$ cat src/rtl/pwm_dac_pkg.sv
// -----------------------------------------------------------------------------
// pwm_dac_pkg
// Shared definitions for the PWM DAC: the default sample width, the midscale
// duty value loaded at reset, and the IDLE/RUN state encoding.
// No ports.
// -----------------------------------------------------------------------------
package pwm_dac_pkg;

    localparam int PWM_WIDTH_DEF = 8;

    // Midscale duty (50 %) for the default width, used as the reset duty so
    // the output idles at mid-rail until the first sample arrives.
    localparam logic [PWM_WIDTH_DEF-1:0] MIDSCALE = 8'h80;

    typedef enum logic {
        IDLE = 1'b0,
        RUN  = 1'b1
    } state_e;

endpackage : pwm_dac_pkg

$ cat src/rtl/pwm_dac_tick_gen.sv
// -----------------------------------------------------------------------------
// pwm_tick_gen
// Prescaler for the PWM counter. Emits one tick at the end of every
// PRESCALE-cycle window while run is high; the prescale count is held at 0
// whenever run is low, so a fresh run always begins a full window.
// Ports:
//   clk  - system clock
//   rst  - asynchronous active-low reset
//   run  - prescaler enable
//   tick - one-cycle step strobe for the PWM counter
// -----------------------------------------------------------------------------
module pwm_tick_gen
    import pwm_dac_pkg::*;
#(
    parameter int PRESCALE = 1
) (
    input  logic clk,
    input  logic rst,
    input  logic run,
    output logic tick
);

    localparam logic [15:0] TC = 16'(PRESCALE - 1);

    logic [15:0] pre_q;
    logic [15:0] pre_d;

    always_comb begin
        pre_d = pre_q;
        if (!run || (pre_q == TC)) begin
            pre_d = '0;
        end else begin
            pre_d = pre_q + 16'd1;
        end
    end

    always_ff @(posedge clk or negedge rst) begin
        if (!rst) begin
            pre_q <= '0;
        end else begin
            pre_q <= pre_d;
        end
    end

    // With PRESCALE=1 the terminal count is 0, so tick follows run directly.
    assign tick = run && (pre_q == TC);

endmodule : pwm_tick_gen

$ cat src/rtl/pwm_dac.sv
// -----------------------------------------------------------------------------
// pwm_dac
// Sample-fed PWM DAC. Samples land in a one-deep holding register and are
// promoted to the active duty at each period wrap. A wrap with nothing held
// is an underrun: duty is kept, a sticky flag is set and (optionally) a
// saturating 16-bit counter increments.
//
// Build option: define PWM_DAC_UNDERRUN_CNT_EN to build the underrun counter;
// without it underrun_cnt is tied to 0 (the underrun flag is always present).
//
// Ports:
//   clk          - system clock
//   rst          - asynchronous active-low reset
//   enable       - run request; low returns to IDLE
//   sample_in    - unsigned sample
//   sample_valid - sample_in offered this cycle
//   sample_ready - holding register empty
//   pwm_out      - registered PWM bit
//   period_done  - one-cycle pulse on period wrap
//   underrun     - sticky underrun flag, cleared only by reset
//   underrun_cnt - saturating underrun count
//
// state | meaning
// ------+---------------------------------------------------------------
// IDLE  | output low, counter and prescaler cleared; samples still accepted
// RUN   | counting; pwm_out = (cnt < duty); duty reloaded at each wrap
// -----------------------------------------------------------------------------
module pwm_dac
    import pwm_dac_pkg::*;
#(
    parameter int WIDTH    = PWM_WIDTH_DEF,
    parameter int PRESCALE = 1
) (
    input  logic             clk,
    input  logic             rst,
    input  logic             enable,
    input  logic [WIDTH-1:0] sample_in,
    input  logic             sample_valid,
    output logic             sample_ready,
    output logic             pwm_out,
    output logic             period_done,
    output logic             underrun,
    output logic [15:0]      underrun_cnt
);

    localparam logic [WIDTH-1:0] DUTY_RST = (WIDTH == PWM_WIDTH_DEF) ?
                                            WIDTH'(MIDSCALE) :
                                            {1'b1, {(WIDTH-1){1'b0}}};

    state_e           state_q;
    logic [WIDTH-1:0] cnt_q;
    logic [WIDTH-1:0] cnt_d;
    logic [WIDTH-1:0] duty_q;
    logic [WIDTH-1:0] hold_q;
    logic             hold_full_q;
    logic             pwm_q;
    logic             period_done_q;
    logic             underrun_q;

    logic run;
    logic tick;
    logic wrap;
    logic accept;

    // Dropping enable takes effect on the very next edge, so the last RUN
    // cycle already behaves as idle: no tick, no wrap, output forced low.
    assign run    = (state_q == RUN) && enable;
    assign wrap   = tick && (cnt_q == '1);
    assign accept = sample_valid && !hold_full_q;

    pwm_tick_gen #(
        .PRESCALE (PRESCALE)
    ) u_tick_gen (
        .clk  (clk),
        .rst  (rst),
        .run  (run),
        .tick (tick)
    );

    always_comb begin
        cnt_d = cnt_q;
        if (!run) begin
            cnt_d = '0;
        end else if (tick) begin
            cnt_d = cnt_q + WIDTH'(1);
        end
    end

    always_ff @(posedge clk or negedge rst) begin
        if (!rst) begin
            state_q       <= IDLE;
            cnt_q         <= '0;
            duty_q        <= DUTY_RST;
            hold_q        <= '0;
            hold_full_q   <= 1'b0;
            pwm_q         <= 1'b0;
            period_done_q <= 1'b0;
            underrun_q    <= 1'b0;
        end else begin
            case (state_q)
                IDLE:    if (enable)  state_q <= RUN;
                RUN:     if (!enable) state_q <= IDLE;
                default: state_q <= IDLE;
            endcase

            cnt_q         <= cnt_d;
            pwm_q         <= run && (cnt_q < duty_q);
            period_done_q <= wrap;

            // Accept only happens with hold empty, so it never collides with
            // a duty reload; a wrap in the accept cycle sees the empty hold.
            if (accept) begin
                hold_q      <= sample_in;
                hold_full_q <= 1'b1;
            end else if (wrap && hold_full_q) begin
                duty_q      <= hold_q;
                hold_full_q <= 1'b0;
            end

            if (wrap && !hold_full_q) begin
                underrun_q <= 1'b1;
            end
        end
    end

`ifdef PWM_DAC_UNDERRUN_CNT_EN
    logic [15:0] underrun_cnt_q;

    always_ff @(posedge clk or negedge rst) begin
        if (!rst) begin
            underrun_cnt_q <= '0;
        end else if (wrap && !hold_full_q && (underrun_cnt_q != 16'hFFFF)) begin
            underrun_cnt_q <= underrun_cnt_q + 16'd1;
        end
    end

    assign underrun_cnt = underrun_cnt_q;
`else
    assign underrun_cnt = 16'd0;
`endif

    assign sample_ready = !hold_full_q;
    assign pwm_out      = pwm_q;
    assign period_done  = period_done_q;
    assign underrun     = underrun_q;

endmodule : pwm_dac

$ cat config.mk
export PLATFORM = asap7
export DESIGN_NAME = pwm_dac
export DESIGN_NICKNAME = d
export VERILOG_FILES = /design/src/rtl/pwm_dac_pkg.sv /design/src/rtl/pwm_dac_tick_gen.sv /design/src/rtl/pwm_dac.sv
export SDC_FILE = /design/constraint.sdc
export NUM_CORES = 1
export LEC_CHECK = 0
export ABC_AREA = 0
export BUFFER_PORTS_ARGS = -buffer_cell BUFx2_ASAP7_75t_R
export CORE_MARGIN = 1
export CORE_UTILIZATION = 35
export CORNER = BC
export DETAILED_ROUTE_END_ITERATION = 6
export HOLD_SLACK_MARGIN = 10.0
export PLACE_DENSITY_LB_ADDON = 0.12
export REMOVE_ABC_BUFFERS = 1
export SYNTH_ARGS = -nofsm -noshare
export SYNTH_HDL_FRONTEND = slang
export SYNTH_HIERARCHICAL = 1
export SYNTH_MINIMUM_KEEP_SIZE = 0
export SYNTH_SLANG_ARGS = --single-unit
$ cat constraint.sdc
# times in ps, capacitances in fF
create_clock -name clk -period 380 [get_ports clk]
set_input_delay 19 -clock clk [delete_from_list [all_inputs] [get_ports clk]]
set_output_delay 19 -clock clk [all_outputs]
set_load 2 [all_outputs]
$ cat asap7_excerpts/config.mk
# From asap7/config.mk (excerpt)
# The design's config.mk overrides what is set with ?=.
export DONT_USE_CELLS          = *x1p*_ASAP7* *xp*_ASAP7*
export DONT_USE_CELLS          += SDF* ICG*
export PLACE_DENSITY ?= 0.60
export MIN_ROUTING_LAYER       ?= M2
export MIN_CLK_ROUTING_LAYER   ?= M4
export MAX_ROUTING_LAYER       ?= M7
$ cat asap7_excerpts/tech.lef
# From asap7/lef/asap7_tech_1x_201209.lef (excerpt)
LAYER M1
  TYPE ROUTING ;
  DIRECTION VERTICAL ;
  PITCH 0.036 ;
  WIDTH 0.018 ;
END M1
LAYER M2
  TYPE ROUTING ;
  DIRECTION HORIZONTAL ;
  WIDTH 0.018 ;
  PITCH 0.045 0.036 ;
END M2
LAYER M3
  TYPE ROUTING ;
  DIRECTION VERTICAL ;
  PITCH 0.036 ;
  WIDTH 0.018 ;
END M3
LAYER M4
  TYPE ROUTING ;
  DIRECTION HORIZONTAL ;
  PITCH 0.048 ;
  WIDTH 0.024 ;
END M4
LAYER M5
  TYPE ROUTING ;
  DIRECTION VERTICAL ;
  PITCH 0.048 ;
  WIDTH 0.024 ;
END M5
LAYER M6
  TYPE ROUTING ;
  DIRECTION HORIZONTAL ;
  PITCH 0.064 ;
  WIDTH 0.032 ;
END M6
LAYER M7
  TYPE ROUTING ;
  DIRECTION VERTICAL ;
  PITCH 0.064 ;
  WIDTH 0.032 ;
  TYPE ROUTING ;
  DIRECTION VERTICAL ;
END M7
# From asap7/lef/asap7sc7p5t_28_R_1x_220121a.lef (excerpt)
SITE asap7sc7p5t
  CLASS CORE ;
  SIZE 0.054 BY 0.270 ;
END asap7sc7p5t
$ cat asap7_excerpts/setRC.tcl
# From asap7/setRC.tcl (excerpt)
# Resistance in kohm and capacitance in fF, per um of wire. Final timing uses extracted values instead.
set_layer_rc -layer M2 -resistance 4.62311E-02 -capacitance 1.84542E-01
set_layer_rc -layer M3 -resistance 3.63251E-02 -capacitance 1.53955E-01
set_layer_rc -layer M4 -resistance 2.03083E-02 -capacitance 1.89434E-01
set_layer_rc -layer M5 -resistance 1.93005E-02 -capacitance 1.71593E-01
set_layer_rc -layer M6 -resistance 1.18619E-02 -capacitance 1.76146E-01
set_layer_rc -layer M7 -resistance 1.25311E-02 -capacitance 1.47030E-01
set_wire_rc -signal -resistance 3.23151E-02 -capacitance 1.73323E-01
set_wire_rc -clock -resistance 5.13971E-02 -capacitance 1.44549E-01
$ cat asap7_excerpts/cells.lib
/* Excerpt of the cell library that the flow read, with its values unchanged. Cells: for some kinds
   of gate, the type with the most instances after synthesis of the first run. Some cells of the
   worst setup path after layout of the first run are included. Delay tables are given for some arcs
   of that path. Further tables are examples, with their first few index points only. Units and
   nominal conditions, the same in each file, are given once. Everything else is left out. */
/* asap7/lib/NLDM/asap7sc7p5t_INVBUF_RVT_FF_nldm_220122.lib.gz */
library (asap7sc7p5t_INVBUF_RVT_FF_nldm_211120) {
  delay_model : table_lookup;
  capacitive_load_unit (1,ff);
  leakage_power_unit : "1pW";
  time_unit : "1ps";
  voltage_unit : "1V";
  input_threshold_pct_fall : 50;
  input_threshold_pct_rise : 50;
  nom_temperature : 0;
  nom_voltage : 0.77;
  output_threshold_pct_fall : 50;
  output_threshold_pct_rise : 50;
  slew_lower_threshold_pct_fall : 10;
  slew_lower_threshold_pct_rise : 10;
  slew_upper_threshold_pct_fall : 90;
  slew_upper_threshold_pct_rise : 90;
  operating_conditions (PVT_0P77V_0C) {
    process : 1;
    temperature : 0;
    voltage : 0.77;
  }
  cell (BUFx2_ASAP7_75t_R) {
    area : 0.0729;
    leakage_power () {
      value : 86.9786;
    }
    pin (Y) {
      direction : output;
      function : "A";
      max_capacitance : 92.16;
    }
    pin (A) {
      direction : input;
      capacitance : 0.577042;
    }
  }
  cell (INVx1_ASAP7_75t_R) {
    area : 0.04374;
    leakage_power () {
      value : 32.6162;
    }
    pin (Y) {
      direction : output;
      function : "!A";
      max_capacitance : 46.08;
    }
    pin (A) {
      direction : input;
      capacitance : 0.683716;
    }
  }
}
/* asap7/lib/NLDM/asap7sc7p5t_SIMPLE_RVT_FF_nldm_211120.lib.gz */
library (asap7sc7p5t_SIMPLE_RVT_FF_nldm_250407) {
  lu_table_template (delay_template_7x7) {
    variable_1 : input_net_transition;
    variable_2 : total_output_net_capacitance;
  }
  power_lut_template (power_template_7x7) {
    variable_1 : input_transition_time;
    variable_2 : total_output_net_capacitance;
  }
  cell (AND2x2_ASAP7_75t_R) {
    area : 0.08748;
    cell_leakage_power : 91.3895;
    leakage_power () {
      value : 91.3895;
    }
    pin (Y) {
      direction : output;
      function : "(A * B)";
      max_capacitance : 92.16;
      internal_power () {
        related_pin : "B";
        rise_power (power_template_7x7) {
          index_1 ("5, 10");
          index_2 ("1.44, 2.88");
          values ( \
            "0.577474, 0.596758", \
            "0.568742, 0.585598" \
          );
        }
      }
    }
    pin (A) {
      direction : input;
      capacitance : 0.565527;
    }
    pin (B) {
      direction : input;
      capacitance : 0.577011;
    }
  }
  cell (AND4x1_ASAP7_75t_R) {
    area : 0.10206;
    pin (Y) {
      direction : output;
      function : "(A * B * C * D)";
      max_capacitance : 46.08;
      timing () {
        related_pin : "C";
        timing_sense : positive_unate;
        timing_type : combinational;
        cell_rise (delay_template_7x7) {
          index_1 ("5, 10, 20, 40, 80, 160, 320");
          index_2 ("0.72, 1.44, 2.88, 5.76, 11.52, 23.04, 46.08");
          values ( \
            "21.228, 24.1138, 28.9572, 37.3467, 52.886, 83.1932, 143.601", \
            "21.9798, 24.868, 29.7015, 38.0986, 53.6316, 83.9564, 144.355", \
            "23.4164, 26.2972, 31.1271, 39.5331, 55.0666, 85.3881, 145.799", \
            "25.615, 28.5882, 33.5261, 42.048, 57.6613, 87.979, 148.364", \
            "29.1102, 32.1489, 37.1619, 45.7675, 61.5482, 92.0354, 152.426", \
            "34.3787, 37.5717, 42.7477, 51.4943, 67.2519, 97.8454, 158.496", \
            "41.9928, 45.6135, 51.1884, 60.309, 76.4172, 107.058, 167.746" \
          );
        }
      }
    }
    pin (A) {
      direction : input;
      capacitance : 0.65759;
    }
    pin (B) {
      direction : input;
      capacitance : 0.613859;
    }
    pin (C) {
      direction : input;
      capacitance : 0.612111;
    }
    pin (D) {
      direction : input;
      capacitance : 0.630056;
    }
  }
  cell (NAND2x1_ASAP7_75t_R) {
    area : 0.08748;
    cell_leakage_power : 73.0228;
    leakage_power () {
      value : 73.0228;
    }
    pin (Y) {
      direction : output;
      function : "(!A) + (!B)";
      max_capacitance : 46.08;
    }
    pin (A) {
      direction : input;
      capacitance : 1.07898;
    }
    pin (B) {
      direction : input;
      capacitance : 1.08055;
    }
  }
  cell (OR5x2_ASAP7_75t_R) {
    area : 0.13122;
    pin (Y) {
      direction : output;
      function : "(A) + (B) + (C) + (D) + (E)";
      max_capacitance : 92.16;
      timing () {
        related_pin : "C";
        timing_sense : positive_unate;
        timing_type : combinational;
        cell_fall (delay_template_7x7) {
          index_1 ("5, 10, 20, 40, 80, 160, 320");
          index_2 ("1.44, 2.88, 5.76, 11.52, 23.04, 46.08, 92.16");
          values ( \
            "36.9672, 40.5522, 46.278, 55.4928, 71.0875, 99.1722, 153.148", \
            "37.9383, 41.5247, 47.2484, 56.4895, 72.0573, 100.152, 154.135", \
            "39.7277, 43.3078, 49.0328, 58.2535, 73.8551, 101.956, 155.928", \
            "43.2405, 46.8113, 52.5335, 61.7805, 77.3604, 105.442, 159.436", \
            "48.9927, 52.6696, 58.5175, 67.9395, 83.6676, 111.859, 165.853", \
            "58.5121, 62.3324, 68.3655, 77.9854, 93.8619, 122.338, 176.551", \
            "74.4978, 78.5671, 84.9635, 94.9507, 111.224, 139.815, 194.113" \
          );
        }
      }
    }
    pin (A) {
      direction : input;
      capacitance : 0.567263;
    }
    pin (B) {
      direction : input;
      capacitance : 0.522543;
    }
    pin (C) {
      direction : input;
      capacitance : 0.520554;
    }
    pin (D) {
      direction : input;
      capacitance : 0.52043;
    }
    pin (E) {
      direction : input;
      capacitance : 0.562403;
    }
  }
}
/* asap7/lib/NLDM/asap7sc7p5t_SEQ_RVT_FF_nldm_220123.lib */
library (asap7sc7p5t_SEQ_RVT_FF_nldm_220123) {
  lu_table_template (delay_template_7x7) {
    variable_1 : input_net_transition;
    variable_2 : total_output_net_capacitance;
  }
  power_lut_template (passive_power_template_7x1) {
    variable_1 : input_transition_time;
  }
  cell (DFFASRHQNx1_ASAP7_75t_R) {
    area : 0.37908;
    leakage_power () {
      value : 190.671;
    }
    pin (QN) {
      direction : output;
      function : "IQN";
      max_capacitance : 46.08;
      timing () {
        related_pin : "CLK";
        timing_sense : non_unate;
        timing_type : rising_edge;
        cell_rise (delay_template_7x7) {
          index_1 ("5, 10, 20, 40, 80, 160, 320");
          index_2 ("0.72, 1.44, 2.88, 5.76, 11.52, 23.04, 46.08");
          values ( \
            "36.9439, 40.4758, 46.3054, 55.9834, 72.4464, 103.23, 163.707", \
            "38.459, 42.001, 47.8334, 57.5094, 74.0094, 104.727, 165.441", \
            "41.1668, 44.7092, 50.5411, 60.2201, 76.7139, 107.432, 168.159", \
            "45.1073, 48.6359, 54.4694, 64.1477, 80.6348, 111.372, 172.001", \
            "50.24, 53.786, 59.6159, 69.2883, 85.7843, 116.456, 177.253", \
            "56.9003, 60.432, 66.263, 75.9417, 92.3965, 123.158, 183.723", \
            "64.9872, 68.507, 74.3301, 83.9773, 100.474, 131.281, 191.669" \
          );
        }
      }
    }
    pin (CLK) {
      direction : input;
      capacitance : 0.503152;
      internal_power () {
        when : "(!D * !RESETN * !SETN * !QN)";
        rise_power (passive_power_template_7x1) {
          index_1 ("5, 10");
          values ( \
            "0.3345, 0.32966" \
          );
        }
      }
    }
    pin (D) {
      direction : input;
      capacitance : 0.623429;
    }
    pin (RESETN) {
      direction : input;
      capacitance : 0.802909;
    }
    pin (SETN) {
      direction : input;
      capacitance : 1.16446;
    }
    ff (IQN,IQNN) {
      clear : "!SETN";
      clocked_on : "CLK";
      next_state : "!D";
      preset : "!RESETN";
    }
  }
}
======== The excerpt's cells in the synthesized netlist of the first run ========
instances and area
  cell type         number  total area (um^2)
  DFFASRHQNx1       45      17.059
  BUFx2             19      1.385
  AND2x2            17      1.487
  NAND2x1           16      1.400
  INVx1             15      0.656
  AND4x1            2       0.204
  OR5x2             1       0.131
  other types (30)  97      11.052
  all cells         212     33.374

======== Worst setup path after layout of the first run, arc by arc ========
Extracted parasitics: loads include the wires, and delays are computed at the effective capacitance, not at the whole load.
launch
  path kind ............................... reg2reg
  launch clock arrival .................... 40.7 ps
arc by arc
  cell type    arc        edges         wire delay to the input (ps)  slew at the input (ps)  output load (fF)  arc delay (ps)  arrival at the output (ps)
  DFFASRHQNx1  CLK to QN  rise to rise  0.0                           32.2                    3.91              56.2            96.8
  AND4x1       C to Y     rise to rise  0.5                           34.5                    0.76              25.2            122.5
  AND5x1       E to Y     rise to rise  0.1                           10.8                    1.94              33.4            156.0
  AND3x1       C to Y     rise to rise  0.2                           19.5                    2.27              24.0            180.2
  INVx1        A to Y     rise to fall  0.3                           18.7                    3.88              16.2            196.6
  OR5x2        C to Y     fall to fall  0.3                           23.4                    7.49              51.7            248.6
  OAI21x1      A2 to Y    fall to rise  1.3                           32.3                    0.70              12.2            262.1
  AND3x2       C to Y     rise to rise  0.1                           16.3                    0.67              20.8            283.0
at the end point
  arrival ................................. 283.0 ps
  required time ........................... 409.2 ps
  setup slack ............................. 126.2 ps

==> summary.md, run 1 <==
| Metric | Value |
|---|---|
| Dpl ws | `131 ps` |
| Die footprint | `138 sq um` |
| Final wirelength | `523 um` |
| Tcrit/Tclk final | `66.8%` |
| Antenna Violating Nets Remaining | `0` |
| Main combinational cell family by area after synthesis | `simple AND/OR/NAND/NOR gates` |
| Worst EP required | `409 ps` |
| CTS tree | `built` |
| Post_cts resized | `0` |
| R2R cell count | `7` |
| Max Clock Skew | `4.02 ps` |
| Tot Pwr | `244 uW` |
| Comb pwr share | `12.1%` |
| Crit Path Max Fanout | `6` |
| WP data arrival | `283 ps` |
| CP Class | `reg2reg` |
| Mapped Area | `33.4 sq um` |
| DRC viols | `0` |
| Status | `finished, final reports clean` |
| Post-synthesis simple-gate area fraction | `23.9%` |
| Syn Area/Cell | `0.157 sq um` |
| Cell-internal power | `161 uW` |
| Synthesized flop and latch total | `45` |
| Routed vias | `2064` |
| Final nets | `313` |
| DRT iter0 DRCs | `27` |
| Setup TNS | `0 ps` |
| TritonCTS buffer count | `5` |
| Vias in the first global route | `1952` |
| Max cap viols | `0` |
| Peak VDD IR | `1.95 mV` |
| Power Dens Cells | `6070 nW/um^2` |
| Drt via density | `5.55` |
| M2 usage | `11.9%` |
| Static leakage | `0.0190 uW` |
| Final min period | `254 ps` |
| Clk sink count | `45` |
| Area share of fa/ha/maj cells after synthesis | `0%` |
| Layout cell share with drive strength beyond 1 | `36.4%` |
| Pins Over Slew Limit | `0` |
| Worst skew pair latency | `41 ps` |
| Most frequent cells in the layout | `BUFx2, DFFASRHQNx1, TIEHIx1` |
| Root Driver | `BUFx2` |
| Overflow after GRT | `0` |
| Postcts setup bufs | `0` |
| Most common cell after layout, fill and taps aside | `BUFx2` |
| FP Rows | `35` |
| Largest net degree at the start of global routing | `46` |
| Placed cells | `334` |
| Net Switching | `83.2 uW` |
| Htree depth | `2` |
| Post-synthesis cell count | `212` |
| Hold Path Depth | `4` |
| Compound-Gate Fraction of Synth Area | `12.8%` |
| Final HPWL DP | `360 um` |
| CTS Buffer Depth | `2` |
| Setup WS post-layout | `126 ps` |
| YS warnings | `33` |
| Global-route layer with the greatest usage | `M2` |
| Unique cell type count in the Yosys netlist | `37` |
| HP Class | `in2reg` |
| Port Buf Inserts | `15` |
| Max Fclk | `3940 MHz` |
| Slew @ Worst Pin | `146 ps` |
| Seq pwr share | `51.9%` |
| Setup violators final | `0` |
| Syn-to-layout area delta | `20.4%` |
| Post-synthesis xor/xnor area fraction | `4.85%` |
| Crit. End Element | `register` |
| First-pass detailed-route iteration total | `4` |
| # diodes | `0` |
| CORE AREA | `91.9 sq um` |
| M4 Use GR | `2.10%` |
| Slew HR | `54.3%` |
| Initial Utilization | `36.3%` |
| GR Layer Usage M3 | `9.09%` |
| Clock power frac | `36.1%` |
| Global-route wire length before repair | `889 um` |
| IO Pins | `32` |
| Post-synthesis sequential area ratio | `51.1%` |
| Finished Layout Cells | `372` |
| Sw Ratio | `34.1%` |
| Clk slew on worst S/H paths | `33 ps` |
| Core Util, Final | `43.7%` |
| Routability Congestion | `0.529` |
| Die Span Y | `11.8 um` |
| Die X | `11.8 um` |
| RSZ-0062 raised after global routing | `no` |
| Final Hold Viols | `0` |
| Critical Path Source Type | `register` |
| GRT Resource Usage Total | `4.95%` |
| Per-cell routed wire length | `1.41 um` |
[power groups by stage]
stage | sequential (uW) | combinational, uW | clock [uW]
floorplan | 130 | 14.7 | 0
global placement | 131 | 21.5 | 0
detailed placement | 130 | 21.6 | 0
CTS | 127 | 29.3 | 90.7
global route | 127 | 31.5 | 95.0
finish | 126 | 29.5 | 88.0
[per-stage QoR]
step                hold slack (ps)  instance area, sq um
floorplan                     -6.79                  34.2
global placement               20.9                  37.4
detailed placement             21.1                  37.4
CTS                            11.5                  40.2
global route                   10.7                  40.2
finish                         12.7                  40.2
[worst paths after layout]
path	start	end	slack [ps]
worst max-delay path	u_tick_gen/pre_q[9]	cnt_q[6]	126
worst min-delay path	sample_valid	hold_full_q	13
worst max register to register	u_tick_gen/pre_q[9]	cnt_q[6]	126
worst min register to register	hold_q[7]	duty_q[7]	39
max in group asynchronous	rst	duty_q[7]	310
min in group asynchronous	rst	u_tick_gen/pre_q[14]	13
[cell families after synthesis]
family | after synthesis
and+or+nand+nor | 81
xor gates and xnor gates | 10
buffers and inverters | 36
other | 3
AOI/OAI and AO/OA | 37
DFF | 45
[cells in the mapped netlist (all sizes together)]
master	count	area share, %
AOI21	9	3.1
NAND2	16	4.2
OAI22	1	0.44
AND4	2	0.61
XOR2	6	2.9
BUF	21	5.0
OAI21	7	2.4
TIEHI	2	0.26
OR2	5	1.3
TIELO	1	0.13
DFFASRHQN	45	51
NOR2	2	0.70
OR4	7	2.2
OA222	1	0.52
AND2	18	4.9
NOR3	2	1.4
AND3	15	4.0
AND5	2	0.70
OA211	2	0.70
OR5	5	1.8
XNOR2	4	2.0
INV	15	2.0
OA21	12	3.7
AO21	2	0.57
AO22	1	0.39
AOI22	2	0.87
OR3	7	2.1
[flip-flops by register name, summed over array words and instances, names as in the netlist]
name / count
cnt_q: 8
underrun: 1
u_tick_gen/pre_q: 16
state_q: 1
hold_q: 8
duty_q: 8
hold_full_q: 1
period_done: 1
pwm_out: 1
[per-layer routing]
metal  up-vias  wire, um  share of wire (%)
M7           -         0                  0
M6           0         0                  0
M5           0        14                2.7
M4          14        39                7.5
M3          63       234                 45
M2        1168       234                 45
M1         819         -                  -
[layout make-up]
cell class	instances	area, sq um
clock buffer	5	0.365
clock inverter	3	0.262
fill	491	51.7
inverter	15	0.656
multi-input combinational	128	13.9
sequential	45	17.1
tap	70	2.04
tie	61	2.67
timing repair buffer	45	3.28
[worst max-delay path: stages, from the launching register on]
cell,delay [ps]
DFFASRHQNx1,56
AND4x1,25
AND5x1,33
AND3x1,24
INVx1,16
OR5x2,52
OAI21x1,12
AND3x2,21
[timing repair]
| item | CTS | global route |
|---|---|---|
| setup endpoints to repair | 0 | 0 |
| hold buffers | 30 | 0 |
| endpoints found under the hold margin | 58 | 0 |
Power figures use the tool's default switching activity.
==> run 2, diff against run 1 <==
clock period = 254 ps   (was 380 ps; I/O delays follow)
==> run 2 against run 1 <==
- worst hold slack better by 2.6 ps
- global-route usage up 0.31 points
- clock skew up 0.21 ps
- setup slack worse by 120 ps
- register-to-register slack worse by 120 ps
- non-clock buffer count up 16
- via count up 3.7%
==> summary.md, run 2 (synthesis results as in run 1) <==
| Metric | Value |
|---|---|
| Final wirelength | `551 um (+5.4%)` |
| CP bufs+invs | `1 (unchanged)` |
| Vias in the first global route | `2034 (+4.2%)` |
| Initial Utilization | `36.3% (unchanged)` |
| HP Class | `in2async` |
| FP Rows | `35 (unchanged)` |
| Global-route wire length before repair | `935 um (+5.2%)` |
| Final min period | `247 ps (-6.65 ps)` |
| Routed vias | `2141 (+3.7%)` |
| IO Pins | `32 (unchanged)` |
| Status | `finished, final reports clean` |
| CTS Buffer Depth | `2 (unchanged)` |
| Routability Congestion | `0.536 (+1.3%)` |
| GRT Resource Usage Total | `5.26% (+0.31 points)` |
| Final nets | `329 (+5.1%)` |
| # diodes | `0 (unchanged)` |
| Crit Path Max Fanout | `6 (unchanged)` |
| Max cap viols | `0 (unchanged)` |
| CP max stage cell | `OR5x2` |
| Clk sink count | `45 (unchanged)` |
| RSZ-0062 raised after global routing | `no` |
| Worst EP required | `282 ps (-128 ps)` |
| Drt via density | `5.52 (-0.55%)` |
| Htree depth | `2 (unchanged)` |
| Critical Path, Cell by Cell | `AND4x1 -> AND5x1 -> AND3x1 -> INVx2 -> OR5x2 -> OAI21x1 -> AND3x2` |
| Die Span Y | `11.8 um (unchanged)` |
| Register name with the most flops | `u_tick_gen/pre_q` |
| Most frequent cells in the layout | `BUFx2, DFFASRHQNx1, TIEHIx1` |
| CP Class | `reg2reg` |
| Die footprint | `138 sq um (unchanged)` |
| Critical Path Source Type | `register` |
| First-pass detailed-route iteration total | `4 (unchanged)` |
| Worst skew pair latency | `41 ps (about the same)` |
| Max stage delay on crit path | `52 ps (-4 ps)` |
| Slew HR | `56.9% (+2.7 points)` |
| Static leakage | `0.0212 uW (+12%)` |
| Most common cell after layout, fill and taps aside | `BUFx2` |
| Root Driver | `BUFx2` |
| Core Util, Final | `45.3% (+1.5 points)` |
| Syn-to-layout area delta | `24.6%` |
| Max Clock Skew | `4.23 ps (+0.211 ps)` |
| Hold Slack | `15.3 ps (+2.60 ps)` |
| Overflow after GRT | `0 (unchanged)` |
| Per-cell routed wire length | `1.42 um (+1.0%)` |
| Port Buf Inserts | `15 (unchanged)` |
| Die X | `11.8 um (unchanged)` |
| Max FFs per register | `16 (unchanged)` |
| Final Hold Viols | `0 (unchanged)` |
| Peak VDD IR | `2.29 mV (+17%)` |
| Crit-path leading delay family | `simple AND/OR/NAND/NOR gates` |
| DRC viols | `0 (unchanged)` |
| Layout cell share with drive strength beyond 1 | `39.9% (+3.5 points)` |
| Tcrit/Tclk final | `97.3% (+31 points)` |
| Crit. End Element | `register` |
| Antenna Violating Nets Remaining | `0 (unchanged)` |
| TritonCTS buffer count | `5 (unchanged)` |
| DRT iter0 DRCs | `56 (+110%)` |
| WP data arrival | `275 ps (-8 ps)` |
| Setup TNS | `0 ps (unchanged)` |
| Largest net degree at the start of global routing | `42 (-8.7%)` |
| Pins Over Slew Limit | `0 (unchanged)` |
| Setup violators final | `0 (unchanged)` |
| CORE AREA | `91.9 sq um (unchanged)` |
| Clk slew on worst S/H paths | `30 ps (-3 ps)` |
| Final HPWL DP | `381 um (+5.7%)` |
| Max Fclk | `4050 MHz (+2.7%)` |
| CTS tree | `built` |
| Slew @ Worst Pin | `138 ps (-8.59 ps)` |
| Power Dens Cells | `8940 nW/um^2 (+47%)` |
[run 2: worst paths after layout]
path	slack, ps	end	depth (start not counted)	from
max in group asynchronous	179	u_tick_gen/pre_q[9]	4	rst
min reg2reg	39	duty_q[2]	1	hold_q[2]
min in group clk	18	state_q	5	enable
max reg2reg	7	cnt_q[6]	7	u_tick_gen/pre_q[4]
max	7	cnt_q[6]	7	u_tick_gen/pre_q[4]
min	15	u_tick_gen/pre_q[13]	3	rst
[run 2: cell type report]
cell class / instances / area [sq um]
Clock inverter: 1 / 0.0729
Timing Repair Buffer: 61 / 4.62
Tap cell: 70 / 2.04
Inverter: 15 / 0.671
Sequential cell: 45 / 17.1
Multi-Input combinational cell: 128 / 13.9
Fill cell: 510 / 50.3
Clock buffer: 7 / 0.612
Tie cell: 61 / 2.67
[run 2: repair_timing]
item	in CTS	in global routing
hold endpoints to repair	61	0
setup endpoints to repair	0	10
setup buffers	0	3
gates resized for setup	0	1
hold buffers	34	0
[run 2: layer usage]
| layer | global-route usage, % | part of all wire, % | routed length (um) |
|---|---|---|---|
| M6 | 0 | 0 | 0 |
| M7 | 0 | 0 | 0 |
| M2 | 12.7 | 45 | 250 |
| M3 | 9.50 | 43 | 239 |
| M4 | 2.37 | 8.3 | 46 |
| M5 | 1.45 | 2.7 | 15 |
[run 2: worst register-to-register path: cells and delay by family, from the launching register on]
family,cells,stage delay (ps)
and+or+nand+nor,5,158
DFF,1,52
AOI/OAI and AO/OA,1,13
buffers and inverters,1,12
[run 2: through the flow]
stage / power, uW / setup WS, ps / std cells / cell area [sq um]
after floorplan: 217 / 15.0 / 249 / 34.2
after global placement: 227 / 7.66 / 343 / 38.2
after detailed placement: 227 / 6.46 / 343 / 38.2
after CTS: 376 / 1.72 / 385 / 41.3
after global routing: 387 / 0.409 / 388 / 41.6
final: 372 / 6.81 / 388 / 41.6
[run 2: report_power, final]
group,total (uW),switching [uW],internal (uW)
Clock,137,85.4,51.7
Sequential,189,4.46,185
Combinational,45.5,24.7,20.8
==> run 3, diff against run 2 <==
CELL_PAD_IN_SITES_DETAIL_PLACEMENT = 0   (was not set)
CELL_PAD_IN_SITES_GLOBAL_PLACEMENT = 1   (was not set)
CORE_UTILIZATION = 30   (was 35)
clock period = 248 ps   (was 254 ps; I/O delays follow)
==> run 3 against run 2 <==
- final cell count grew 3.4%
- core utilization shrank 5.7 points
- global-route usage shrank 0.38 points
- routed wire length grew 6.4%
- via count grew 0.93%
- maximum frequency grew 3.2%
- sequential share of layout area shrank 0.93 points
- clock power grew 17%
- setup slack gained 1.7 ps
- register-to-register slack gained 2 ps
- largest power group unchanged
- highest routed layer unchanged
==> summary.md, run 3 (synthesis results as in run 1) <==
| Metric | Value |
|---|---|
| Die footprint | `157 sq um (+14%)` |
| Clk slew on worst S/H paths | `32 ps (+2 ps)` |
| R2R cell count | `7 (unchanged)` |
| GRT Resource Usage Total | `4.88% (-0.38 points)` |
| First-pass detailed-route iteration total | `2 (-2)` |
| Overflow after GRT | `0 (unchanged)` |
| IO Pins | `32 (unchanged)` |
| Most common cell after layout, fill and taps aside | `BUFx2` |
| Max FFs per register | `16 (unchanged)` |
| RSZ-0062 raised after global routing | `no` |
| Final HPWL DP | `407 um (+6.9%)` |
| DRC viols | `0 (unchanged)` |
| CTS Buffer Depth | `2 (unchanged)` |
| Critical Path Source Type | `register` |
| FP Rows | `38 (+8.6%)` |
| Global-route wire length before repair | `992 um (+6.1%)` |
| Routed vias | `2161 (+0.93%)` |
| Routed M2 length | `280 um (+12%)` |
| Max Clock Skew | `4.07 ps (-0.161 ps)` |
| Setup TNS | `0 ps (unchanged)` |
| CP Class | `reg2reg` |
| Die X | `12.5 um (+6.7%)` |
| Clk sink count | `45 (unchanged)` |
| # diodes | `0 (unchanged)` |
| Routed wl M4 | `29 um (-37%)` |
| Antenna Violating Nets Remaining | `0 (unchanged)` |
| Port Buf Inserts | `15 (unchanged)` |
| Max cap viols | `0 (unchanged)` |
| Crit Path Max Fanout | `6 (unchanged)` |
| Worst skew pair latency | `42 ps (about the same)` |
| Power Dens Cells | `9460 nW/um^2 (+5.9%)` |
| Root Driver | `BUFx2` |
| Pins Over Slew Limit | `0 (unchanged)` |
| Most frequent cells in the layout | `BUFx2, DFFASRHQNx1, TIEHIx1` |
| HP Class | `in2reg` |
| Slew HR | `65.4% (+8.4 points)` |
| Final Hold Viols | `0 (unchanged)` |
| Peak VDD IR | `2.49 mV (+8.8%)` |
| Critical Path, Cell by Cell | `AND4x1 -> AND5x1 -> AND3x4 -> INVx2 -> OR5x2 -> OAI21x1 -> AND3x2` |
| Initial Utilization | `31.1% (-5.3 points)` |
| Routability Congestion | `0.528 (-1.6%)` |
| Static leakage | `0.0220 uW (+3.9%)` |
| CORE AREA | `107 sq um (+17%)` |
| Final min period | `239 ps (-7.72 ps)` |
| Drt via density | `5.39 (-2.3%)` |
| Final nets | `336 (+2.1%)` |
| Tcrit/Tclk final | `96.6% (-0.76 points)` |
| Status | `finished, final reports clean` |
| Per-cell routed wire length | `1.46 um (+2.9%)` |
| Die Span Y | `12.5 um (+6.7%)` |
| M3 wire len | `259 um (+8.4%)` |
| TritonCTS buffer count | `5 (unchanged)` |
| Max stage delay on crit path | `52 ps (about the same)` |
| Htree depth | `2 (unchanged)` |
| CTS tree | `built` |
| Max Fclk | `4180 MHz (+3.2%)` |
| Slew @ Worst Pin | `111 ps (-27.0 ps)` |
| Layout cell share with drive strength beyond 1 | `41.5% (+1.6 points)` |
| Largest net degree at the start of global routing | `31 (-26%)` |
| Hold Slack | `15.1 ps (-0.150 ps)` |
| CP max stage cell | `OR5x2` |
| Syn-to-layout area delta | `27.5%` |
| Vias in the first global route | `2087 (+2.6%)` |
| Hold Path Depth | `5` |
| Worst EP required | `278 ps (-3 ps)` |
| WP data arrival | `270 ps (-5 ps)` |
| Final wirelength | `586 um (+6.4%)` |
| Crit. End Element | `register` |
| DRT iter0 DRCs | `46 (-18%)` |
| Setup violators final | `0 (unchanged)` |
| Register name with the most flops | `u_tick_gen/pre_q` |
| Tot Pwr | `403 uW (+8.3%)` |
## run 3: worst max-delay path: cells and delay by family (launching register included)
kind,cells,cell delay [ps]
flops,1,49
buf+inv,1,9
compound gates,1,12
simple gates,5,156
## run 3: timing repair
action / CTS / global route
endpoints found under the hold margin: 44 / 0
setup buffers: 0 / 1
hold buffers: 37 / 0
resized for setup: 0 / 3
endpoints found under the setup margin: 0 / 10
## run 3: final timing paths
path                                      from   endpoint  slack [ps]
setup / recovery           u_tick_gen/pre_q[4]   cnt_q[6]           9
hold / removal                          enable    state_q          15
setup reg to reg           u_tick_gen/pre_q[4]   cnt_q[6]           9
hold reg to reg                      hold_q[0]  duty_q[0]          38
max in group asynchronous                  rst   cnt_q[7]         179
min in group asynchronous                  rst  duty_q[7]          20
## run 3: final cells by class
type / instances / area (sq um)
fill: 591 / 64.9
timing repair buffer: 68 / 5.19
tie: 61 / 2.67
multi-input combinational: 128 / 14.0
clock buffer: 6 / 0.598
sequential: 45 / 17.1
inverter: 15 / 0.671
tap: 76 / 2.22
clock inverter: 2 / 0.190
## run 3: per-stage QoR
step | util, % | cell area (sq um) | setup WS (ps) | instances
4_1_cts | 39.4 | 42.3 | 0.416 | 400
3_3_place_gp | 36.2 | 38.9 | 7.14 | 355
6_report | 39.6 | 42.6 | 8.53 | 401
2_1_floorplan | - | 34.2 | 9.02 | 249
5_1_grt | 39.6 | 42.6 | 2.09 | 401
3_5_place_dp | 36.2 | 38.9 | 6.69 | 355
## run 3: power by group
part / switching [uW] / total [uW] / internal (uW)
sequential: 4.55 / 194 / 189
combinational: 26.0 / 49.2 / 23.2
clock: 98.2 / 160 / 61.6
total: 129 / 403 / 274
## run 3: layer usage
layer	vias to the layer above	part of all wire [%]	global-route usage, %
M5	0	2.9	1.77
M2	1213	48	11.8
M6	0	0	0
M3	66	44	8.80
M1	865	-	-
M4	17	4.9	1.69
M7	-	0	0
